<file path="src/rtl/sweep_scheduler_if.sv">
// rtl/sweep_scheduler_if.sv - requester/scheduler bundle for the sweep scheduler
interface sweep_scheduler_if #(
    parameter int WIDTH = 4,
    parameter int PW    = 4
);
    logic [1:0]       req;
    logic [WIDTH-1:0] lo0;
    logic [WIDTH-1:0] hi0;
    logic [WIDTH-1:0] lo1;
    logic [WIDTH-1:0] hi1;
    logic [PW-1:0]    passes0;
    logic [PW-1:0]    passes1;
    logic [1:0]       gnt;
    logic             busy;
    logic [WIDTH-1:0] count;
    logic             dir;
    logic             done;
    logic             err;
    logic             abort;

    modport master (
        output req, lo0, hi0, lo1, hi1, passes0, passes1,
        input  gnt, busy, count, dir, done, err, abort
    );

    modport slave (
        input  req, lo0, hi0, lo1, hi1, passes0, passes1,
        output gnt, busy, count, dir, done, err, abort
    );
endinterface

</file>
<file path="src/rtl/sweep_scheduler.sv">
// rtl/sweep_scheduler.sv - round-robin bounded bounce-sweep scheduler; SWEEP_ABORT_EN enables req-drop abort
module sweep_scheduler #(
    parameter int WIDTH = 4,
    parameter int PW    = 4
) (
    input  logic               clk,
    input  logic               reset,
    sweep_scheduler_if.slave   bus
);

    typedef enum logic [2:0] {
        S_IDLE,
        S_LOAD,
        S_RUN,
        S_DONE,
        S_ERR
`ifdef SWEEP_ABORT_EN
        , S_ABORT
`endif
    } state_t;

    state_t           state_q, state_d;
    logic [WIDTH-1:0] count_q, count_d;
    logic [WIDTH-1:0] lo_q, lo_d;
    logic [WIDTH-1:0] hi_q, hi_d;
    logic [PW-1:0]    passes_left_q, passes_left_d;
    logic             dir_q, dir_d;
    logic             sel_q, sel_d;
    logic             last_q, last_d;
    logic [1:0]       gnt_q, gnt_d;
    logic             busy_q, busy_d;
    logic             done_q, done_d;
    logic             err_q, err_d;
`ifdef SWEEP_ABORT_EN
    logic             abort_q, abort_d;
`endif

    logic             pick;
    logic [WIDTH-1:0] pick_lo;
    logic [WIDTH-1:0] pick_hi;
    logic [PW-1:0]    pick_passes;
    logic [WIDTH-1:0] target;

    // Round-robin winner: on contention favour the requester not served last.
    assign pick        = (bus.req == 2'b11) ? ~last_q : bus.req[1];
    assign pick_lo     = pick ? bus.lo1 : bus.lo0;
    assign pick_hi     = pick ? bus.hi1 : bus.hi0;
    assign pick_passes = pick ? bus.passes1 : bus.passes0;
    assign target      = dir_q ? lo_q : hi_q;

    // Next-state and registered-output computation.
    always_comb begin
        state_d       = state_q;
        count_d       = count_q;
        lo_d          = lo_q;
        hi_d          = hi_q;
        passes_left_d = passes_left_q;
        dir_d         = dir_q;
        sel_d         = sel_q;
        last_d        = last_q;
        gnt_d         = gnt_q;
        busy_d        = busy_q;
        done_d        = 1'b0;
        err_d         = 1'b0;
`ifdef SWEEP_ABORT_EN
        abort_d       = 1'b0;
`endif
        case (state_q)
            S_IDLE: begin
                if (bus.req != 2'b00) begin
                    sel_d         = pick;
                    lo_d          = pick_lo;
                    hi_d          = pick_hi;
                    passes_left_d = pick_passes;
                    gnt_d         = pick ? 2'b10 : 2'b01;
                    busy_d        = 1'b1;
                    if ((pick_lo > pick_hi) || (pick_passes == '0)) begin
                        state_d = S_ERR;
                        err_d   = 1'b1;
                    end else begin
                        state_d = S_LOAD;
                    end
                end
            end
            S_LOAD: begin
`ifdef SWEEP_ABORT_EN
                if (!bus.req[sel_q]) begin
                    state_d = S_ABORT;
                    abort_d = 1'b1;
                end else
`endif
                begin
                    count_d = lo_q;
                    dir_d   = 1'b0;
                    state_d = S_RUN;
                end
            end
            S_RUN: begin
`ifdef SWEEP_ABORT_EN
                if (!bus.req[sel_q]) begin
                    state_d = S_ABORT;
                    abort_d = 1'b1;
                end else
`endif
                if (count_q != target) begin
                    count_d = dir_q ? (count_q - WIDTH'(1)) : (count_q + WIDTH'(1));
                end else if (passes_left_q == PW'(1)) begin
                    state_d = S_DONE;
                    done_d  = 1'b1;
                end else begin
                    // Reverse at the bound and keep moving so the bound is not dwelt on.
                    passes_left_d = passes_left_q - PW'(1);
                    dir_d         = ~dir_q;
                    if (lo_q != hi_q) begin
                        count_d = dir_q ? (count_q + WIDTH'(1)) : (count_q - WIDTH'(1));
                    end
                end
            end
            default: begin
                // DONE, ERR and ABORT all release the grant and advance the pointer.
                state_d = S_IDLE;
                gnt_d   = 2'b00;
                busy_d  = 1'b0;
                last_d  = sel_q;
            end
        endcase
    end

    // State and output registers with synchronous active-high reset.
    always_ff @(posedge clk) begin
        if (reset) begin
            state_q       <= S_IDLE;
            count_q       <= '0;
            lo_q          <= '0;
            hi_q          <= '0;
            passes_left_q <= '0;
            dir_q         <= 1'b0;
            sel_q         <= 1'b0;
            last_q        <= 1'b1;
            gnt_q         <= 2'b00;
            busy_q        <= 1'b0;
            done_q        <= 1'b0;
            err_q         <= 1'b0;
`ifdef SWEEP_ABORT_EN
            abort_q       <= 1'b0;
`endif
        end else begin
            state_q       <= state_d;
            count_q       <= count_d;
            lo_q          <= lo_d;
            hi_q          <= hi_d;
            passes_left_q <= passes_left_d;
            dir_q         <= dir_d;
            sel_q         <= sel_d;
            last_q        <= last_d;
            gnt_q         <= gnt_d;
            busy_q        <= busy_d;
            done_q        <= done_d;
            err_q         <= err_d;
`ifdef SWEEP_ABORT_EN
            abort_q       <= abort_d;
`endif
        end
    end

    assign bus.gnt   = gnt_q;
    assign bus.busy  = busy_q;
    assign bus.count = count_q;
    assign bus.dir   = dir_q;
    assign bus.done  = done_q;
    assign bus.err   = err_q;
`ifdef SWEEP_ABORT_EN
    assign bus.abort = abort_q;
`else
    assign bus.abort = 1'b0;
`endif

endmodule

</file>
<file path="src/flat_wrapper.sv">
// flat-port wrapper written by rule: the top's interface ports become plain ports
module sweep_scheduler_flat 
#(
    parameter int WIDTH = 4,
    parameter int PW    = 4
)
  (clk, reset, bus_req, bus_lo0, bus_hi0, bus_lo1, bus_hi1, bus_passes0, bus_passes1, bus_gnt, bus_busy, bus_count, bus_dir, bus_done, bus_err, bus_abort);
  sweep_scheduler_if #(.WIDTH(WIDTH), .PW(PW)) bus_i ();
  input  logic clk;
  input  logic reset;
  input wire logic [$bits(bus_i.req)-1:0] bus_req;
  input wire logic [$bits(bus_i.lo0)-1:0] bus_lo0;
  input wire logic [$bits(bus_i.hi0)-1:0] bus_hi0;
  input wire logic [$bits(bus_i.lo1)-1:0] bus_lo1;
  input wire logic [$bits(bus_i.hi1)-1:0] bus_hi1;
  input wire logic [$bits(bus_i.passes0)-1:0] bus_passes0;
  input wire logic [$bits(bus_i.passes1)-1:0] bus_passes1;
  output wire logic [$bits(bus_i.gnt)-1:0] bus_gnt;
  output wire logic [$bits(bus_i.busy)-1:0] bus_busy;
  output wire logic [$bits(bus_i.count)-1:0] bus_count;
  output wire logic [$bits(bus_i.dir)-1:0] bus_dir;
  output wire logic [$bits(bus_i.done)-1:0] bus_done;
  output wire logic [$bits(bus_i.err)-1:0] bus_err;
  output wire logic [$bits(bus_i.abort)-1:0] bus_abort;
  assign bus_i.req = bus_req;
  assign bus_i.lo0 = bus_lo0;
  assign bus_i.hi0 = bus_hi0;
  assign bus_i.lo1 = bus_lo1;
  assign bus_i.hi1 = bus_hi1;
  assign bus_i.passes0 = bus_passes0;
  assign bus_i.passes1 = bus_passes1;
  assign bus_gnt = bus_i.gnt;
  assign bus_busy = bus_i.busy;
  assign bus_count = bus_i.count;
  assign bus_dir = bus_i.dir;
  assign bus_done = bus_i.done;
  assign bus_err = bus_i.err;
  assign bus_abort = bus_i.abort;
  sweep_scheduler #(.WIDTH(WIDTH), .PW(PW)) u_core (.clk(clk), .reset(reset), .bus(bus_i));
endmodule
</file>
<file path="config.mk">
export PLATFORM = asap7
export DESIGN_NAME = sweep_scheduler_flat
export DESIGN_NICKNAME = d
export VERILOG_FILES = /design/src/rtl/sweep_scheduler_if.sv /design/src/rtl/sweep_scheduler.sv /design/src/flat_wrapper.sv
export SDC_FILE = /design/constraint.sdc
export NUM_CORES = 1
export LEC_CHECK = 0
export BUFFER_PORTS_ARGS = -buffer_cell BUFx2_ASAP7_75t_R
export CAP_MARGIN = 20
export CORE_MARGIN = 1.2
export CORE_UTILIZATION = 50
export CORNER = TC
export CTS_BUF_LIST = BUFx8_ASAP7_75t_R
export CTS_CLUSTER_SIZE = 10
export DETAILED_ROUTE_END_ITERATION = 8
export PLACE_DENSITY = 0.74
export SYNTH_ARGS = -nofsm -noshare
export SYNTH_HDL_FRONTEND = slang
export SYNTH_SLANG_ARGS = --single-unit
</file>
<file path="constraint.sdc">
# times in ps, capacitances in fF
create_clock -name clk -period 370 [get_ports clk]
set_clock_uncertainty 10 [all_clocks]
set_input_delay 74 -clock clk [delete_from_list [all_inputs] [get_ports clk]]
set_output_delay 74 -clock clk [all_outputs]
set_load 10 [all_outputs]
</file>
<file path="asap7_excerpts/config.mk">
# Some lines of asap7/config.mk
# A value set with ?= is a default, which the design's own settings replace.
export DONT_USE_CELLS          = *x1p*_ASAP7* *xp*_ASAP7*
export DONT_USE_CELLS          += SDF* ICG*
export IO_PLACER_H             ?= M4
export IO_PLACER_V             ?= M5
export MIN_ROUTING_LAYER       ?= M2
export MIN_CLK_ROUTING_LAYER   ?= M4
export MAX_ROUTING_LAYER       ?= M7
</file>
<file path="asap7_excerpts/tech.lef">
# Some lines of asap7/lef/asap7_tech_1x_201209.lef
LAYER M2
  TYPE ROUTING ;
  DIRECTION HORIZONTAL ;
  WIDTH 0.018 ;
  PITCH 0.045 0.036 ;
END M2
LAYER M3
  TYPE ROUTING ;
  DIRECTION VERTICAL ;
  PITCH 0.036 ;
  WIDTH 0.018 ;
END M3
LAYER M4
  TYPE ROUTING ;
  DIRECTION HORIZONTAL ;
  PITCH 0.048 ;
  WIDTH 0.024 ;
END M4
LAYER M5
  TYPE ROUTING ;
  DIRECTION VERTICAL ;
  PITCH 0.048 ;
  WIDTH 0.024 ;
END M5
LAYER M6
  TYPE ROUTING ;
  DIRECTION HORIZONTAL ;
  PITCH 0.064 ;
  WIDTH 0.032 ;
END M6
LAYER M7
  TYPE ROUTING ;
  DIRECTION VERTICAL ;
  PITCH 0.064 ;
  WIDTH 0.032 ;
  TYPE ROUTING ;
  DIRECTION VERTICAL ;
END M7
# Some lines of asap7/lef/asap7sc7p5t_28_R_1x_220121a.lef
SITE asap7sc7p5t
  CLASS CORE ;
  SIZE 0.054 BY 0.270 ;
END asap7sc7p5t
</file>
<file path="asap7_excerpts/setRC.tcl">
# Some lines of asap7/setRC.tcl
# kohm/um and fF/um, for estimates until the routed wires are extracted.
set_layer_rc -layer M2 -resistance 4.62311E-02 -capacitance 1.84542E-01
set_layer_rc -layer M3 -resistance 3.63251E-02 -capacitance 1.53955E-01
set_layer_rc -layer M4 -resistance 2.03083E-02 -capacitance 1.89434E-01
set_layer_rc -layer M5 -resistance 1.93005E-02 -capacitance 1.71593E-01
set_layer_rc -layer M6 -resistance 1.18619E-02 -capacitance 1.76146E-01
set_layer_rc -layer M7 -resistance 1.25311E-02 -capacitance 1.47030E-01
set_wire_rc -signal -resistance 3.23151E-02 -capacitance 1.73323E-01
set_wire_rc -clock -resistance 5.13971E-02 -capacitance 1.44549E-01
</file>
<file path="asap7_excerpts/cells.lib">
/* An excerpt, not the whole library; the values are those that the flow read. Cells: for some kinds
   of gate, the type with the most total area after synthesis of the first run. Some cells of the
   worst setup path after synthesis of the first run are included. Delay tables are given for some
   arcs of that path, cut to the rows and columns near its slews and loads. Where several tables fit
   an arc's edges, the slowest sets its delay; tables that set no delay on this path are left out.
   The other tables are samples, cut to their first index points. Units and nominal conditions, the
   same in each file, are given once. Other cells, attributes and tables are omitted. */
/* asap7/lib/NLDM/asap7sc7p5t_AO_RVT_TT_nldm_211120.lib.gz */
library (asap7sc7p5t_AO_RVT_TT_nldm_211120) {
  delay_model : table_lookup;
  capacitive_load_unit (1,ff);
  leakage_power_unit : "1pW";
  time_unit : "1ps";
  voltage_unit : "1V";
  nom_temperature : 25;
  nom_voltage : 0.7;
  operating_conditions (PVT_0P7V_25C) {
    process : 1;
    temperature : 25;
    voltage : 0.7;
  }
  lu_table_template (delay_template_7x7_x1) {
    variable_1 : input_net_transition;
    variable_2 : total_output_net_capacitance;
  }
  power_lut_template (power_template_7x7_x1) {
    variable_1 : input_transition_time;
    variable_2 : total_output_net_capacitance;
  }
  cell (AO21x1_ASAP7_75t_R) {
    area : 0.08748;
    leakage_power () {
      value : 121.333;
    }
    pin (Y) {
      direction : output;
      function : "(A1 * A2) + (B)";
      max_capacitance : 46.08;
      timing () {
        related_pin : "A2";
        timing_sense : positive_unate;
        timing_type : combinational;
        cell_rise (delay_template_7x7_x1) {
          index_1 ("10, 20");
          index_2 ("0.72, 1.44");
          values ( \
            "18.3292, 21.6238", \
            "21.2231, 24.5057" \
          );
        }
      }
      internal_power () {
        related_pin : "B";
        when : "(!A1 * !A2)";
        rise_power (power_template_7x7_x1) {
          index_1 ("5, 10");
          index_2 ("0.72, 1.44");
          values ( \
            "0.101072, 0.105126", \
            "0.096912, 0.100737" \
          );
        }
      }
    }
    pin (A1) {
      direction : input;
      capacitance : 0.556025;
      rise_capacitance : 0.556025;
      fall_capacitance : 0.547479;
    }
    pin (A2) {
      direction : input;
      capacitance : 0.57002;
      rise_capacitance : 0.57002;
      fall_capacitance : 0.56961;
    }
    pin (B) {
      direction : input;
      capacitance : 0.570737;
      rise_capacitance : 0.56451;
      fall_capacitance : 0.570737;
    }
  }
}
/* asap7/lib/NLDM/asap7sc7p5t_INVBUF_RVT_TT_nldm_220122.lib.gz */
library (asap7sc7p5t_INVBUF_RVT_TT_nldm_211120) {
  lu_table_template (delay_template_7x7_x1) {
    variable_1 : input_net_transition;
    variable_2 : total_output_net_capacitance;
  }
  cell (BUFx6f_ASAP7_75t_R) {
    area : 0.1458;
    pin (Y) {
      direction : output;
      function : "A";
      max_capacitance : 184.32;
      timing () {
        related_pin : "A";
        timing_sense : positive_unate;
        timing_type : combinational;
        cell_fall (delay_template_7x7_x1) {
          index_1 ("10, 20");
          index_2 ("2.88, 5.76, 11.52, 23.04");
          values ( \
            "17.6858, 19.9362, 23.7036, 30.4251", \
            "21.2604, 23.4789, 27.2467, 33.9522" \
          );
        }
      }
    }
    pin (A) {
      direction : input;
      capacitance : 1.20287;
      rise_capacitance : 1.20169;
      fall_capacitance : 1.20287;
    }
  }
}
/* asap7/lib/NLDM/asap7sc7p5t_OA_RVT_TT_nldm_211120.lib.gz */
library (asap7sc7p5t_OA_RVT_TT_nldm_211120) {
  lu_table_template (delay_template_7x7_x1) {
    variable_1 : input_net_transition;
    variable_2 : total_output_net_capacitance;
  }
  cell (OA211x2_ASAP7_75t_R) {
    area : 0.11664;
    leakage_power () {
      value : 158.446;
    }
    pin (Y) {
      direction : output;
      function : "(A1 * B * C) + (A2 * B * C)";
      max_capacitance : 92.16;
      timing () {
        related_pin : "B";
        timing_sense : positive_unate;
        timing_type : combinational;
        when : "(A1 * !A2 * C)";
        cell_rise (delay_template_7x7_x1) {
          index_1 ("5, 10");
          index_2 ("1.44, 2.88");
          values ( \
            "26.8818, 31.0281", \
            "28.1596, 32.3016" \
          );
        }
      }
    }
    pin (A1) {
      direction : input;
      capacitance : 0.488092;
      rise_capacitance : 0.483123;
      fall_capacitance : 0.488092;
    }
    pin (A2) {
      direction : input;
      capacitance : 0.516908;
      rise_capacitance : 0.516651;
      fall_capacitance : 0.516908;
    }
    pin (B) {
      direction : input;
      capacitance : 0.393812;
      rise_capacitance : 0.393812;
      fall_capacitance : 0.387549;
    }
    pin (C) {
      direction : input;
      capacitance : 0.404454;
      rise_capacitance : 0.404454;
      fall_capacitance : 0.395856;
    }
  }
}
/* asap7/lib/NLDM/asap7sc7p5t_SEQ_RVT_TT_nldm_220123.lib */
library (asap7sc7p5t_SEQ_RVT_TT_nldm_220123) {
  lu_table_template (delay_template_7x7) {
    variable_1 : input_net_transition;
    variable_2 : total_output_net_capacitance;
  }
  power_lut_template (passive_power_template_7x1) {
    variable_1 : input_transition_time;
  }
  cell (DFFHQNx1_ASAP7_75t_R) {
    area : 0.2916;
    leakage_power () {
      value : 229.737;
    }
    pin (QN) {
      direction : output;
      function : "IQN";
      max_capacitance : 46.08;
      timing () {
        related_pin : "CLK";
        timing_sense : non_unate;
        timing_type : rising_edge;
        cell_rise (delay_template_7x7) {
          index_1 ("5, 10, 20");
          index_2 ("2.88, 5.76");
          values ( \
            "59.6949, 73.0025", \
            "61.4278, 74.7336", \
            "64.6866, 77.9935" \
          );
        }
      }
    }
    pin (CLK) {
      direction : input;
      capacitance : 0.474736;
      rise_capacitance : 0.474467;
      fall_capacitance : 0.474736;
      internal_power () {
        when : "(!D * !QN)";
        fall_power (passive_power_template_7x1) {
          index_1 ("5, 10");
          values ( \
            "0.573837, 0.570405" \
          );
        }
      }
    }
    pin (D) {
      direction : input;
      capacitance : 0.558822;
      rise_capacitance : 0.558822;
      fall_capacitance : 0.555706;
    }
    ff (IQN,IQNN) {
      clocked_on : "CLK";
      next_state : "!D";
    }
  }
}
/* asap7/lib/NLDM/asap7sc7p5t_SIMPLE_RVT_TT_nldm_211120.lib.gz */
library (asap7sc7p5t_SIMPLE_RVT_TT_nldm_211120) {
  lu_table_template (delay_template_7x7_x1) {
    variable_1 : input_net_transition;
    variable_2 : total_output_net_capacitance;
  }
  cell (AND2x2_ASAP7_75t_R) {
    area : 0.08748;
    leakage_power () {
      value : 149.786;
    }
    pin (Y) {
      direction : output;
      function : "(A * B)";
      max_capacitance : 92.16;
    }
    pin (A) {
      direction : input;
      capacitance : 0.483326;
      rise_capacitance : 0.483326;
      fall_capacitance : 0.470103;
    }
    pin (B) {
      direction : input;
      capacitance : 0.526322;
      rise_capacitance : 0.526025;
      fall_capacitance : 0.526322;
    }
  }
  cell (NAND2x1_ASAP7_75t_R) {
    area : 0.08748;
    leakage_power () {
      value : 91.2355;
    }
    pin (Y) {
      direction : output;
      function : "(!A) + (!B)";
      max_capacitance : 46.08;
    }
    pin (A) {
      direction : input;
      capacitance : 0.990183;
      rise_capacitance : 0.990183;
      fall_capacitance : 0.953971;
    }
    pin (B) {
      direction : input;
      capacitance : 0.990331;
      rise_capacitance : 0.988843;
      fall_capacitance : 0.990331;
    }
  }
  cell (OR4x1_ASAP7_75t_R) {
    area : 0.10206;
    pin (Y) {
      direction : output;
      function : "(A) + (B) + (C) + (D)";
      max_capacitance : 46.08;
      timing () {
        related_pin : "D";
        timing_sense : positive_unate;
        timing_type : combinational;
        cell_fall (delay_template_7x7_x1) {
          index_1 ("10, 20, 40, 80");
          index_2 ("0.72, 1.44");
          values ( \
            "37.6846, 41.7428", \
            "39.549, 43.6281", \
            "42.9612, 47.0284", \
            "47.8582, 52.0525" \
          );
        }
      }
    }
    pin (A) {
      direction : input;
      capacitance : 0.596175;
      rise_capacitance : 0.596175;
      fall_capacitance : 0.592498;
    }
    pin (B) {
      direction : input;
      capacitance : 0.551855;
      rise_capacitance : 0.541074;
      fall_capacitance : 0.551855;
    }
    pin (C) {
      direction : input;
      capacitance : 0.547777;
      rise_capacitance : 0.537029;
      fall_capacitance : 0.547777;
    }
    pin (D) {
      direction : input;
      capacitance : 0.567232;
      rise_capacitance : 0.554792;
      fall_capacitance : 0.567232;
    }
  }
  cell (XNOR2x1_ASAP7_75t_R) {
    area : 0.17496;
    pin (Y) {
      direction : output;
      function : "(A * B) + (!A * !B)";
      max_capacitance : 46.08;
      timing () {
        related_pin : "B";
        timing_sense : negative_unate;
        timing_type : combinational;
        when : "!A";
        cell_rise (delay_template_7x7_x1) {
          index_1 ("10, 20");
          index_2 ("2.88, 5.76");
          values ( \
            "20.1253, 31.3396", \
            "22.7931, 34.0636" \
          );
        }
      }
    }
    pin (A) {
      direction : input;
      capacitance : 1.51956;
      rise_capacitance : 1.48636;
      fall_capacitance : 1.51956;
    }
    pin (B) {
      direction : input;
      capacitance : 1.51635;
      rise_capacitance : 1.50544;
      fall_capacitance : 1.51635;
    }
  }
}
</file>
* Word-level counts from Yosys, hierarchy flattened
Index checks and enable logic that the tools add are counted.
** Storage, ports and cells
- Memories :: 0
- Output and inout port bits :: 11
- Logic and storage cells :: 80
- Bits in registers :: 27
- RAM bits :: 0
- Memory bits (read-only) :: 0
- Bits in latches :: 0
** Cells by class
- Shift operators :: 0
- Muxes and demuxes :: 30
- Magnitude comparators :: 1
- Eq/ne operators :: 12
- Reduce and logical (&&, ||, !) cells :: 16
- Multipliers :: 0
- Add/sub/neg operators :: 3
- Bitwise operators :: 6
- Divide/modulo/power cells :: 0
** Operator list (count)
- two-way mux 4 bit :: 12
- case mux 4 bit (2 select lines) :: 2
- two-way mux 3 bit :: 4
- case mux 3 bit (3 select lines) :: 1
- AND reduction 3 bit :: 3
- OR reduction 3 bit :: 3
- inequality test 4 bit :: 2
- subtractor 4 x 1 -> 4 bit, second input constant :: 2
- two-way mux 1 bit :: 6
- inverter 1 bit :: 6
- nonzero test 2 bit :: 3
- adder 4 x 1 -> 4 bit, second input constant :: 1
- equality test 4 x 1 -> 1 bit, second input constant :: 1
- greater-than comparator 4 bit :: 1
- logical NOT 4 bit :: 1
- two-way mux 2 bit :: 2
- inequality test 2 x 1 -> 1 bit, second input constant :: 2
- inequality test 2 bit, second input constant :: 2
- case mux 1 bit (2 select lines) :: 2
- case mux 2 bit (2 select lines) :: 1
- AND reduction 2 bit :: 2
- AND reduction 4 bit :: 1
- equality test 3 x 1 -> 1 bit, second input constant :: 1
- equality test 3 x 2 -> 1 bit, second input constant :: 1
- other kinds (6) :: 6

* Logic depth before layout (Yosys ltp)
Gate-level depths: netlist of the first run.
- Depth in word-level cells :: 8
- Gate-level depth with buffers :: 10
- Depth with buffers taken out :: 8

* Worst setup path before layout of the first run
OpenSTA, ideal clock, no wires.
- Kind :: register to register
- Start point :: register u_core.count_q[1], in the netlist u_core.bus.count[1]
- End point :: register u_core.count_q[1], in the netlist u_core.bus.count[1]
- Path buffers :: 1
- Arrival :: 318.4 ps
- Data required time :: 339.4 ps
- Period minus slack after synthesis :: 348.9 ps
- Slack :: 21.1 ps
- Cell stages (with the launch flop) :: 9
- Path through :: DFFHQNx1 -> INVx1 -> XNOR2x1 -> OR4x1 -> BUFx6f -> XNOR2x1 -> XNOR2x1 -> AO21x1 -> OA211x2
** On the way
- Cells in the longest elaborated chain, start to end :: 6
** Ends and longest elaborated chain
- from (decl) :: RTL line sweep_scheduler.sv:23 : logic [WIDTH-1:0] count_q, count_d;
- from (signal assigned) :: RTL line sweep_scheduler.sv:149 : count_q <= count_d;
- subtractor 4 x 1 -> 4 bit or adder 4 x 1 -> 4 bit (tied branches) :: RTL line sweep_scheduler.sv:106, sweep_scheduler.sv:115
- two-way mux 4 bit :: RTL line sweep_scheduler.sv:115 : count_d = dir_q ? (count_q + WIDTH'(1)) : (count_q - WIDTH'(1));
- two-way mux 4 bit :: RTL line sweep_scheduler.sv:114 : if (lo_q != hi_q) begin
- two-way mux 4 bit :: RTL line sweep_scheduler.sv:107 : end else if (passes_left_q == PW'(1)) begin
- two-way mux 4 bit :: RTL line sweep_scheduler.sv:105 : if (count_q != target) begin
- case mux 4 bit (2 select lines) :: RTL line sweep_scheduler.sv:68 : case (state_q)
Parallel ways exist; a longest one is shown, timed or not. The select of a mux whose other input is x is not followed.
A chain may end at the register's enable or synchronous reset.

* Worst setup path in the final report of the first run
- Start point :: register u_core.dir_q, in the netlist u_core.bus.dir
- End point :: register u_core.count_q[1], in the netlist u_core.bus.count[1]
** On the way
- Cells in the longest elaborated chain, start to end :: 5
** Ends and longest elaborated chain
- from (decl) :: RTL line sweep_scheduler.sv:27 : logic dir_q, dir_d;
- from (signal assigned) :: RTL line sweep_scheduler.sv:153 : dir_q <= dir_d;
- two-way mux 4 bit :: RTL line sweep_scheduler.sv:115
- two-way mux 4 bit :: RTL line sweep_scheduler.sv:114
- two-way mux 4 bit :: RTL line sweep_scheduler.sv:107
- two-way mux 4 bit :: RTL line sweep_scheduler.sv:105
- case mux 4 bit (2 select lines) :: RTL line sweep_scheduler.sv:68
Parallel ways exist; a longest one is shown, timed or not. The select of a mux whose other input is x is not followed.

* Use of the excerpt's cells after synthesis of the first run
** Instances and area
- DFFHQNx1 :: count 27, area of all instances 7.873 um2
- AO21x1 :: count 25, area of all instances 2.187 um2
- OA211x2 :: count 16, area of all instances 1.866 um2
- AND2x2 :: count 20, area of all instances 1.750 um2
- NAND2x1 :: count 18, area of all instances 1.575 um2
- XNOR2x1 :: count 6, area of all instances 1.050 um2
- OR4x1 :: count 3, area of all instances 0.306 um2
- BUFx6f :: count 2, area of all instances 0.292 um2
- other types (25) :: count 110, area of all instances 10.089 um2
- total :: count 227, area of all instances 26.988 um2

* Cell delays on the worst setup path before layout of the first run
OpenSTA, ideal clock, no wires.
** Launch
- Kind :: register to register
- Clock arrival at the launching flip-flop :: 0.0 ps
** Arc by arc
- DFFHQNx1 :: pins CLK -> QN, edges rise -> rise, input transition 0.0 ps, fanout 6, load capacitance 3.75 fF, arc delay 62.0 ps, arrival at the output 62.0 ps
- INVx1 :: pins A -> Y, edges rise -> fall, input transition 44.3 ps, fanout 5, load capacitance 13.10 fF, arc delay 60.3 ps, arrival at the output 122.3 ps
- XNOR2x1 :: pins A -> Y, edges fall -> fall, input transition 91.4 ps, fanout 1, load capacitance 0.57 fF, arc delay 36.2 ps, arrival at the output 158.5 ps
- OR4x1 :: pins D -> Y, edges fall -> fall, input transition 21.8 ps, fanout 1, load capacitance 1.20 fF, arc delay 42.6 ps, arrival at the output 201.0 ps
- BUFx6f :: pins A -> Y, edges fall -> fall, input transition 17.5 ps, fanout 9, load capacitance 7.57 fF, arc delay 23.8 ps, arrival at the output 224.8 ps
- XNOR2x1 :: pins B -> Y, edges fall -> rise, input transition 13.4 ps, fanout 3, load capacitance 2.97 fF, arc delay 21.4 ps, arrival at the output 246.2 ps
- XNOR2x1 :: pins A -> Y, edges rise -> rise, input transition 37.8 ps, fanout 1, load capacitance 0.57 fF, arc delay 27.7 ps, arrival at the output 273.9 ps
- AO21x1 :: pins A2 -> Y, edges rise -> rise, input transition 17.9 ps, fanout 1, load capacitance 0.39 fF, arc delay 19.1 ps, arrival at the output 293.0 ps
- OA211x2 :: pins B -> Y, edges rise -> rise, input transition 8.8 ps, fanout 1, load capacitance 0.56 fF, arc delay 25.3 ps, arrival at the output 318.4 ps
** At the end point
- Arrival :: 318.4 ps
- Data required time :: 339.4 ps
- Slack :: 21.1 ps

==> flow_summary_export.csv, run 1 <==
group,metric,value,unit
floorplan,die_area,95.0,um^2
outcome,status,"completed",
drt,vias_per_cell,6.59,
critical_path,r2r_start,"u_core.bus.dir$_SDFFE_PP0P_",
critical_path,cp.required,404,ps
sta,finalHoldViolCount,0,
power_and_ir_drop,power,418,uW
drt,final_antenna_net_count,0,
sta,finalMaxSlewViolations,0,
place,dp_hpwl,418,um
clock_network,postCtsHoldBufs,0,
critical_path,ff2ff_path_depth,8,
critical_path,rrSetupSlack,16,ps
place,gp_congestion,0.542,
clock_network,path_clk_slew,19,ps
final_layout,fin_area,31.9,um^2
final_layout,num-nets-final,297,
clock_network,clock_latency,47,ps
drt,routed_wl,529,um
final_layout,drive_above_1_share,41.0,%
job,drv_cap,0,
worst_hold_path,min_path_type,"input port to flip-flop",
power_and_ir_drop,peakVddDrop,3.55,mV
yosys,ys_ff_latch,27,
drt,m2_length,206,um
yosys,yosysWarnings,1,
sta,final.setup.tns,0,ps
global_route,grt_pass1_wl,899,um
place,dpl-instance-area,31.3,um^2
final_layout,syn_to_final_growth,18.2,%
sta,fmax,2830,MHz
global_route,grt_max_degree,16,
clock_network,postCtsSetupBuffers,0,
worst_hold_path,hold_depth,3,
drt,vias,2108,
clock_network,tritoncts,"done",
drt,wl_m4,44,um
clock_network,cts.sink_count,27,
drt,drc,0,
global_route,first_global_vias,2019,
critical_path,critPathLaunchType,"flip-flop",
final_layout,n_fill_cell,309,
critical_path,critPathLaunch,"u_core.bus.dir$_SDFFE_PP0P_",
sta,rsz0062_at_grt,"false",
sta,finalSetupViolations,0,
critical_path,crit_type,"flip-flop to flip-flop",
clock_network,cts_buffers,3,
global_route,grt_overflow,0,
place,port_buffers,37,
critical_path,cpMaxStageDelayCell,"DFFHQNx2",
yosys,syn_area,27.0,um^2
drt,dr.pass1.iters,2,
floorplan,core.rowCount,26,
yosys,syn_inst,227,
drt,routed-wl-m3,251,um
floorplan,core,51.2,um^2
critical_path,cp-endpoint,"u_core.bus.count[1]$_SDFFE_PP0P_",
drt,drt_iter0_drc,64,
clock_network,cts_buffer_depth,2,
clock_network,cts_root_buf,"BUFx8",
power_and_ir_drop,power_density,13100,mW/mm^2
sta,min_period,354,ps
clock_network,cts_resized,0,
critical_path,cp_data_arrival_time,388,ps
critical_path,endpoint_kind,"flip-flop",
sta,timing.hold.ws,48.5,ps
critical_path,cp_slowest_stage_delay,79,ps
floorplan,die_w,9.75,um
sta,finalCritPeriodShare,95.5,%
global_route,grt_usage,7.01,%
floorplan,start_util,52.7,%
yosys,synth_nets,255,
floorplan,boundaryPins,39,
yosys,yosysSeqAreaShare,29.2,%
critical_path,crit_top_cell,"XNOR2x1",
yosys,synth_area_per_cell,0.119,um^2
sta,slew_headroom,66.4,%
final_layout,diodes,0,
critical_path,crit_path_max_fanout,9,
drt,wl_per_cell,1.65,um
power_and_ir_drop,p_leak,0.0276,uW
critical_path,path_cells,"AND2x2 > AO21x1 > XNOR2x1 > OR4x2 > XNOR2x1 > XNOR2x1 > AO21x1 > OA211x2",
floorplan,die_y,9.75,um
clock_network,h-tree-depth,1,
critical_path,timing.rr.end,"u_core.bus.count[1]$_SDFFE_PP0P_",
sta,worst_pin_slew,107,ps
yosys,ys_types,33,
-- cells in the final DEF, fill, tap and decap left out, types with 3 or more instances in the layout --
master	instances
AND3x1	8
XNOR2x1	6
OAI21x1	6
BUFx8	3
DFFHQNx1	26
XNOR2x2	3
OR3x1	12
OA211x2	16
AO22x1	3
OAI22x1	3
AOI21x1	10
BUFx3	12
AO21x1	25
INVx1	23
AND2x2	20
NAND2x1	18
OA21x2	10
NOR2x1	8
BUFx2	37
-- synthesized netlist by cell type (all sizes together) --
cell type  instances  area, um^2
AND3               8       0.700
NAND3              1       0.160
AO32               1       0.117
OR3               12        1.05
NAND2             18        1.57
OAI21              6       0.700
AO221              1       0.146
AOI211             1       0.175
AOI21             10        1.17
TIELO              1      0.0437
AND2              20        1.75
OA22               1       0.146
OR4                3       0.306
AND5               1       0.117
OAI22              3       0.437
OR2                2       0.175
OA211             16        1.87
NOR2               8       0.700
AND4               1       0.102
DFFHQN            27        7.87
OR5                1       0.117
XOR2               1       0.160
AO22               3       0.394
INV               23        1.04
MAJ                1       0.131
AO21              25        2.19
OA21              10        1.02
XNOR2              9        1.53
BUF               13        1.11
-- state kept, by name, indices dropped and copies added (netlist names), 2 cells and up --
signal / flops
u_core.bus.gnt: 2
u_core.bus.count: 4
u_core.hi_q: 4
u_core.lo_q: 4
u_core.state_q: 3
u_core.passes_left_q: 4
-- worst max-delay path, delay by kind of cell (launching register included) --
family,cells,cell delay (ps)
flip-flops,1,79
AO/OA/AOI/OAI,3,80
AND/OR/NAND/NOR,2,95
XOR/XNOR,3,86
-- kinds of logic (layout without fill, tap and decap cells) --
kind of cell               Yosys count  after routing  share of synthesized area [%]
xor gates and xnor gates            10             10                           6.27
adders and majority gates            1              1                          0.486
AOI/OAI and AO/OA                   77             77                           31.0
and+or+nand+nor                     75             75                           25.0
DFF                                 27             27                           29.2
buffers and inverters               36             77                           7.94
other                                1              1                          0.162
-- how the worst min path moves through the flow --
stage               slack (ps)                           to                      start
finish                      49  u_core.lo_q[3]$_SDFFE_PP0P_                 bus_lo0[3]
detailed placement          55   u_core.last_q$_SDFFE_PP1N_  u_core.sel_q$_SDFFE_PP0P_
global route                53  u_core.lo_q[3]$_SDFFE_PP0P_                 bus_lo0[3]
global placement            56   u_core.last_q$_SDFFE_PP1N_  u_core.sel_q$_SDFFE_PP0P_
CTS                         50  u_core.lo_q[3]$_SDFFE_PP0P_                 bus_lo0[3]
floorplan                   53   u_core.last_q$_SDFFE_PP1N_  u_core.sel_q$_SDFFE_PP0P_
-- layer usage --
| layer | track usage (%) | part of all wire (%) | vias to the layer above |
|---|---|---|---|
| M1 | - | - | 857 |
| M2 | 15.5 | 39 | 1127 |
| M3 | 13.5 | 47 | 100 |
| M4 | 2.39 | 8.3 | 24 |
| M5 | 2.57 | 4.9 | 0 |
| M6 | 0 | 0 | 0 |
| M7 | 0 | 0 | - |
-- power by group --
part	leakage, uW	switching [uW]	total, uW	internal, uW
clock network	0.000742	27.3	55.7	28.3
logic	0.0207	124	228	104
registers	0.00611	16.8	134	117
-- final cells by class --
class / instances / area (um^2) / share of cell area [%]
multi-input cells: 163 / 16.9 / 53.1
flip-flops and latches: 27 / 7.89 / 24.7
repair buffers: 50 / 3.89 / 12.2
well taps: 52 / 1.52 / 4.76
inverters: 23 / 1.04 / 3.25
clock buffers: 3 / 0.525 / 1.65
clock inverters: 1 / 0.0437 / 0.137
tie cells: 1 / 0.0437 / 0.137
-- through the flow --
stage / setup slack [ps] / utilization, % / cells
3_3_place_gp: 11.1 / 61.1 / 316
5_1_grt: 9.32 / 62.3 / 320
6_report: 16.5 / 62.3 / 320
4_1_cts: 2.88 / 62.3 / 320
3_5_place_dp: 3.97 / 61.1 / 316
2_1_floorplan: 21.1 / - / 227
No activity file was read; power rests on OpenSTA's default activity.
==> run 2: changes to the inputs <==
PLACE_DENSITY = 0.86   (was 0.74)
==> run 2 against run 1 <==
Net effect:
- count of clock-buffer cells in the layout unchanged
- first-iteration DRC count shrank 6.3%
- hold slack worse by 0.12 ps
- combinational power about the same
- critical path depth unchanged
- register-to-register slack is essentially flat
- utilization decreased by 0.26 points
- non-clock buffer count shrank 1
- setup slack got worse by 0.33 ps
- global-route usage decreased by 0.25 points
- critical path type unchanged
- largest cell class unchanged
- largest power group unchanged
==> flow_summary_export.csv, run 2 (synthesized netlist as in run 1, its figures left out) <==
group,metric,value,unit
drt,routed-wl-m3,252,um
critical_path,path_buf_inv,0,
floorplan,die_y,9.75,um
global_route,grt_pass1_wl,872,um
final_layout,seqCellArea,7.89,um^2
sta,final.setup.tns,0,ps
sta,min_period,354,ps
critical_path,cp.required,405,ps
global_route,grt_max_degree,16,
power_and_ir_drop,peakVddDrop,2.92,mV
place,dp_hpwl,404,um
final_layout,num-nets-final,296,
global_route,first_global_vias,1996,
critical_path,crit_top_cell,"XNOR2x1",
sta,finalWorstSetupSlack,16.1,ps
power_and_ir_drop,p_leak,0.0274,uW
drt,drt_iter0_drc,60,
sta,worst_pin_slew,112,ps
drt,wl_m4,48,um
outcome,status,"completed",
clock_network,postCtsSetupBuffers,0,
clock_network,path_clk_slew,20,ps
floorplan,boundaryPins,39,
floorplan,die_w,9.75,um
worst_hold_path,hp-start,"bus_lo0[3]",
place,place_ws,2.97,ps
final_layout,n_fill_cell,281,
critical_path,cp_slowest_stage_delay,79,ps
final_layout,syn_to_final_growth,17.7,%
critical_path,crit_path_max_fanout,9,
worst_hold_path,min_path_type,"input port to flip-flop",
clock_network,tritoncts,"done",
clock_network,clock_latency,48,ps
place,dpl-instance-area,31.1,um^2
drt,m2_length,191,um
final_layout,fin_area,31.8,um^2
job,drv_cap,0,
drt,drc,0,
critical_path,endpoint_kind,"flip-flop",
clock_network,cts.sink_count,27,
critical_path,path_delay_family,"simple AND/OR/NAND/NOR gates",
clock_network,cts_root_buf,"BUFx8",
drt,routed_wl,513,um
final_layout,layout_common_cells,"BUFx2, DFFHQNx1, AO21x1",
critical_path,critPathLaunchType,"flip-flop",
clock_network,cts_buffers,3,
global_route,grt_usage,6.76,%
critical_path,critPathLaunch,"u_core.bus.dir$_SDFFE_PP0P_",
critical_path,cpMaxStageDelayCell,"DFFHQNx2",
sta,finalHoldViolCount,0,
drt,vias_per_cell,6.58,
final_layout,drive_above_1_share,41.2,%
global_route,grt_overflow,0,
power_and_ir_drop,power_density,13200,mW/mm^2
sta,rsz0062_at_grt,"false",
floorplan,core,51.2,um^2
drt,vias,2098,
critical_path,r2r_start,"u_core.bus.dir$_SDFFE_PP0P_",
place,port_buffers,37,
critical_path,path_cells,"AND2x2 > AO21x1 > XNOR2x1 > OR4x2 > XNOR2x1 > XNOR2x1 > AO21x1 > OA211x2",
critical_path,crit_type,"flip-flop to flip-flop",
drt,dr.pass1.iters,4,
sta,finalSetupViolations,0,
clock_network,cts_buffer_depth,2,
floorplan,start_util,52.7,%
place,gp_congestion,0.538,
drt,final_antenna_net_count,0,
final_layout,layout_commonest_cell,"BUFx2",
sta,slew_headroom,64.9,%
critical_path,rrSetupSlack,16,ps
final_layout,multi_input_area,16.9,um^2
floorplan,core.rowCount,26,
critical_path,cp_data_arrival_time,389,ps
final_layout,final_util,62.1,%
final_layout,diodes,0,
floorplan,die_area,95.0,um^2
clock_network,h-tree-depth,1,
sta,finalCritPeriodShare,95.6,%
drt,wl_per_cell,1.61,um
sta,fmax,2830,MHz
sta,finalMaxSlewViolations,0,
==> run 2: power breakdown <==
| group | total, uW | leakage, uW | switching [uW] | internal [uW] |
|---|---|---|---|---|
| Combinational | 229 | 0.0205 | 125 | 104 |
| Sequential | 133 | 0.00611 | 15.3 | 117 |
| Clock | 56.1 | 0.000767 | 27.6 | 28.5 |
==> run 2: cell type report <==
cell class	instances	share of cell area [%]
Clock buffer	3	1.65
Clock inverter	1	0.184
Inverter	23	3.26
Multi-Input combinational cell	163	53.4
Sequential cell	27	24.8
Tap cell	52	4.78
Tie cell	1	0.138
Timing Repair Buffer	49	11.8
==> run 2: final timing paths <==
kind                                           end  cells past startpoint
setup / recovery  u_core.bus.count[1]$_SDFFE_PP0P_                      8
hold / removal         u_core.lo_q[3]$_SDFFE_PP0P_                      3
hold reg to reg         u_core.last_q$_SDFFE_PP1N_                      2
setup reg to reg  u_core.bus.count[1]$_SDFFE_PP0P_                      8
==> run 2: metrics by stage <==
step / cells / hold WS, ps / total power (uW)
6_report: 319 / 48.4 / 418
5_1_grt: 319 / 48.3 / 432
4_1_cts: 319 / 48.1 / 417
3_5_place_dp: 315 / 55.6 / 363
3_3_place_gp: 315 / 54.5 / 360
2_1_floorplan: 227 / 52.8 / 335
==> run 2: worst register-to-register path: cells and delay by family, from the launching register on <==
kind | cells | stage delay [ps]
compound gates | 3 | 80
xor+xnor | 3 | 87
flops | 1 | 79
simple gates | 2 | 96
==> run 2: layer usage <==
metal	GRT usage (%)	part of all wire, %
M6	0	0
M5	2.04	4.1
M2	14.1	37
M7	0	0
M3	13.6	49
M4	2.89	9.4
==> run 2: what timing repair did <==
action                                  CTS  global route
hold buffers                              0             0
endpoints found under the setup margin    0             3
gates resized for setup                   0             2
==> run 3: changes to the inputs <==
GPL_ROUTABILITY_DRIVEN = 0   (was not set)
SLEW_MARGIN = 20   (was not set)
clock period = 372 ps   (was 370 ps; I/O delays follow)
==> run 3 against run 2 <==
Net effect:
- via count is 0.29% lower
- wire length is 0.58% lower
- clock power is 3% higher
- combinational power is 2% lower
- global-route usage is 0.062 points lower
- critical path type unchanged
- first-iteration DRC count is 58% lower
- count of clock-buffer cells in the layout stayed put
- final area is 0.23% lower
- largest power group unchanged
- non-clock buffer count is 1 lower
==> flow_summary_export.csv, run 3 (synthesized netlist as in run 1, its figures left out) <==
group,metric,value,unit
critical_path,cp_slowest_stage_delay,78,ps
critical_path,cpMaxStageDelayCell,"DFFHQNx2",
sta,finalMaxSlewViolations,0,
critical_path,path_cells,"AND2x2 > AO21x1 > XNOR2x1 > OR4x1 > XNOR2x1 > XNOR2x1 > AO21x1 > OA211x2",
clock_network,cts_buffers,3,
floorplan,die_y,9.75,um
clock_network,cts.sink_count,27,
sta,finalHoldViolCount,0,
outcome,status,"completed",
floorplan,die_area,95.0,um^2
power_and_ir_drop,sw_frac_of_total,40.4,%
power_and_ir_drop,pwr-share-clk,13.9,%
clock_network,clock_latency,47,ps
critical_path,crit_path_max_fanout,9,
worst_hold_path,min_path_type,"input port to flip-flop",
clock_network,path_clk_slew,20,ps
sta,finalSetupViolations,0,
job,drv_cap,0,
sta,min_period,364,ps
drt,dr.pass1.iters,2,
floorplan,boundaryPins,39,
global_route,grt_usage,6.69,%
sta,worst_pin_slew,112,ps
clock_network,postCtsSetupBuffers,0,
critical_path,crit_top_cell,"XNOR2x1",
power_and_ir_drop,power_density,13100,mW/mm^2
final_layout,num-nets-final,295,
global_route,grt_pass1_wl,866,um
power_and_ir_drop,comb_power_share,54.1,%
sta,final.setup.tns,0,ps
final_layout,diodes,0,
clock_network,cts_root_buf,"BUFx8",
final_layout,final_util,61.9,%
drt,drt_iter0_drc,25,
critical_path,cp.required,406,ps
critical_path,endpoint_kind,"flip-flop",
clock_network,h-tree-depth,1,
critical_path,critPathLaunchType,"flip-flop",
drt,vias_per_cell,6.58,
power_and_ir_drop,peakVddDrop,2.87,mV
sta,finalWorstSetupSlack,8.19,ps
final_layout,layout_common_cells,"BUFx2, DFFHQNx1, AO21x1",
clock_network,cts_buffer_depth,2,
global_route,grt_max_degree,17,
sta,finalCritPeriodShare,97.8,%
power_and_ir_drop,p_leak,0.0273,uW
critical_path,cp_data_arrival_time,398,ps
place,place_ws,9.03,ps
global_route,grt_overflow,0,
power_and_ir_drop,internal-power,248,uW
drt,routed_wl,510,um
critical_path,crit_type,"flip-flop to flip-flop",
sta,rsz0062_at_grt,"false",
power_and_ir_drop,p_switching,168,uW
final_layout,final_cells,318,
power_and_ir_drop,power,416,uW
clock_network,tritoncts,"done",
place,port_buffers,37,
final_layout,layout_commonest_cell,"BUFx2",
drt,wl_per_cell,1.60,um
floorplan,core,51.2,um^2
floorplan,core.rowCount,26,
floorplan,start_util,52.7,%
place,dp_hpwl,401,um
sta,fmax,2750,MHz
drt,drc,0,
floorplan,die_w,9.75,um
global_route,first_global_vias,2001,
drt,vias,2092,
final_layout,drive_above_1_share,40.6,%
drt,final_antenna_net_count,0,
place,dp_cells,314,
power_and_ir_drop,seqPwrFrac,32.0,%
sta,slew_headroom,64.9,%
final_layout,syn_to_final_growth,17.4,%
[run 3: layout make-up]
| class | count | area, um^2 |
|---|---|---|
| clock buffers | 3 | 0.525 |
| clock inverters | 1 | 0.0875 |
| fillers | 280 | 19.5 |
| inverters | 23 | 1.04 |
| multi-input cells | 163 | 16.9 |
| flip-flops and latches | 27 | 7.89 |
| well taps | 52 | 1.52 |
| tie cells | 1 | 0.0437 |
| repair buffers | 48 | 3.66 |
[run 3: metrics by stage]
step / hold WS, ps / area, um^2
final: 48.4 / 31.7
after global routing: 48.6 / 31.7
after detailed placement: 55.4 / 31.1
after CTS: 48.6 / 31.7
after floorplan: 52.8 / 27.0
after global placement: 54.5 / 31.1
[run 3: worst paths after layout]
| check | startpoint | end | slack (ps) | cells past startpoint |
|---|---|---|---|---|
| max reg2reg | u_core.bus.dir$_SDFFE_PP0P_ | u_core.bus.count[1]$_SDFFE_PP0P_ | 8 | 8 |
| min reg2reg | u_core.sel_q$_SDFFE_PP0P_ | u_core.last_q$_SDFFE_PP1N_ | 55 | 2 |
| max | u_core.bus.dir$_SDFFE_PP0P_ | u_core.bus.count[1]$_SDFFE_PP0P_ | 8 | 8 |
| min | bus_lo0[3] | u_core.lo_q[3]$_SDFFE_PP0P_ | 48 | 3 |
[run 3: repair_timing]
item | in CTS | in global routing
resized for setup | 0 | 1
hold buffers | 0 | 0
setup endpoints to repair | 0 | 1
[run 3: power groups by stage]
stage	Sequential [uW]	Clock, uW	Combinational [uW]
final	133	57.8	225
after global routing	134	60.3	235
after CTS	133	57.8	224
after detailed placement	136	0	223
after global placement	136	0	221
after floorplan	136	0	197
[run 3: per-layer routing]
metal / track usage (%) / wire [um] / vias to the layer above
M7: 0 / 0 / -
M6: 0 / 0 / 0
M5: 1.91 / 18 / 0
M4: 2.85 / 49 / 22
M3: 13.5 / 245 / 102
M2: 14.1 / 197 / 1113
M1: - / - / 855
[run 3: worst max-delay path: cells and delay by family, from the launching register on]
| kind | cells | cell delay (ps) |
|---|---|---|
| AOI/OAI and AO/OA | 3 | 80 |
| DFF | 1 | 78 |
| and+or+nand+nor | 2 | 99 |
| xor gates and xnor gates | 3 | 92 |
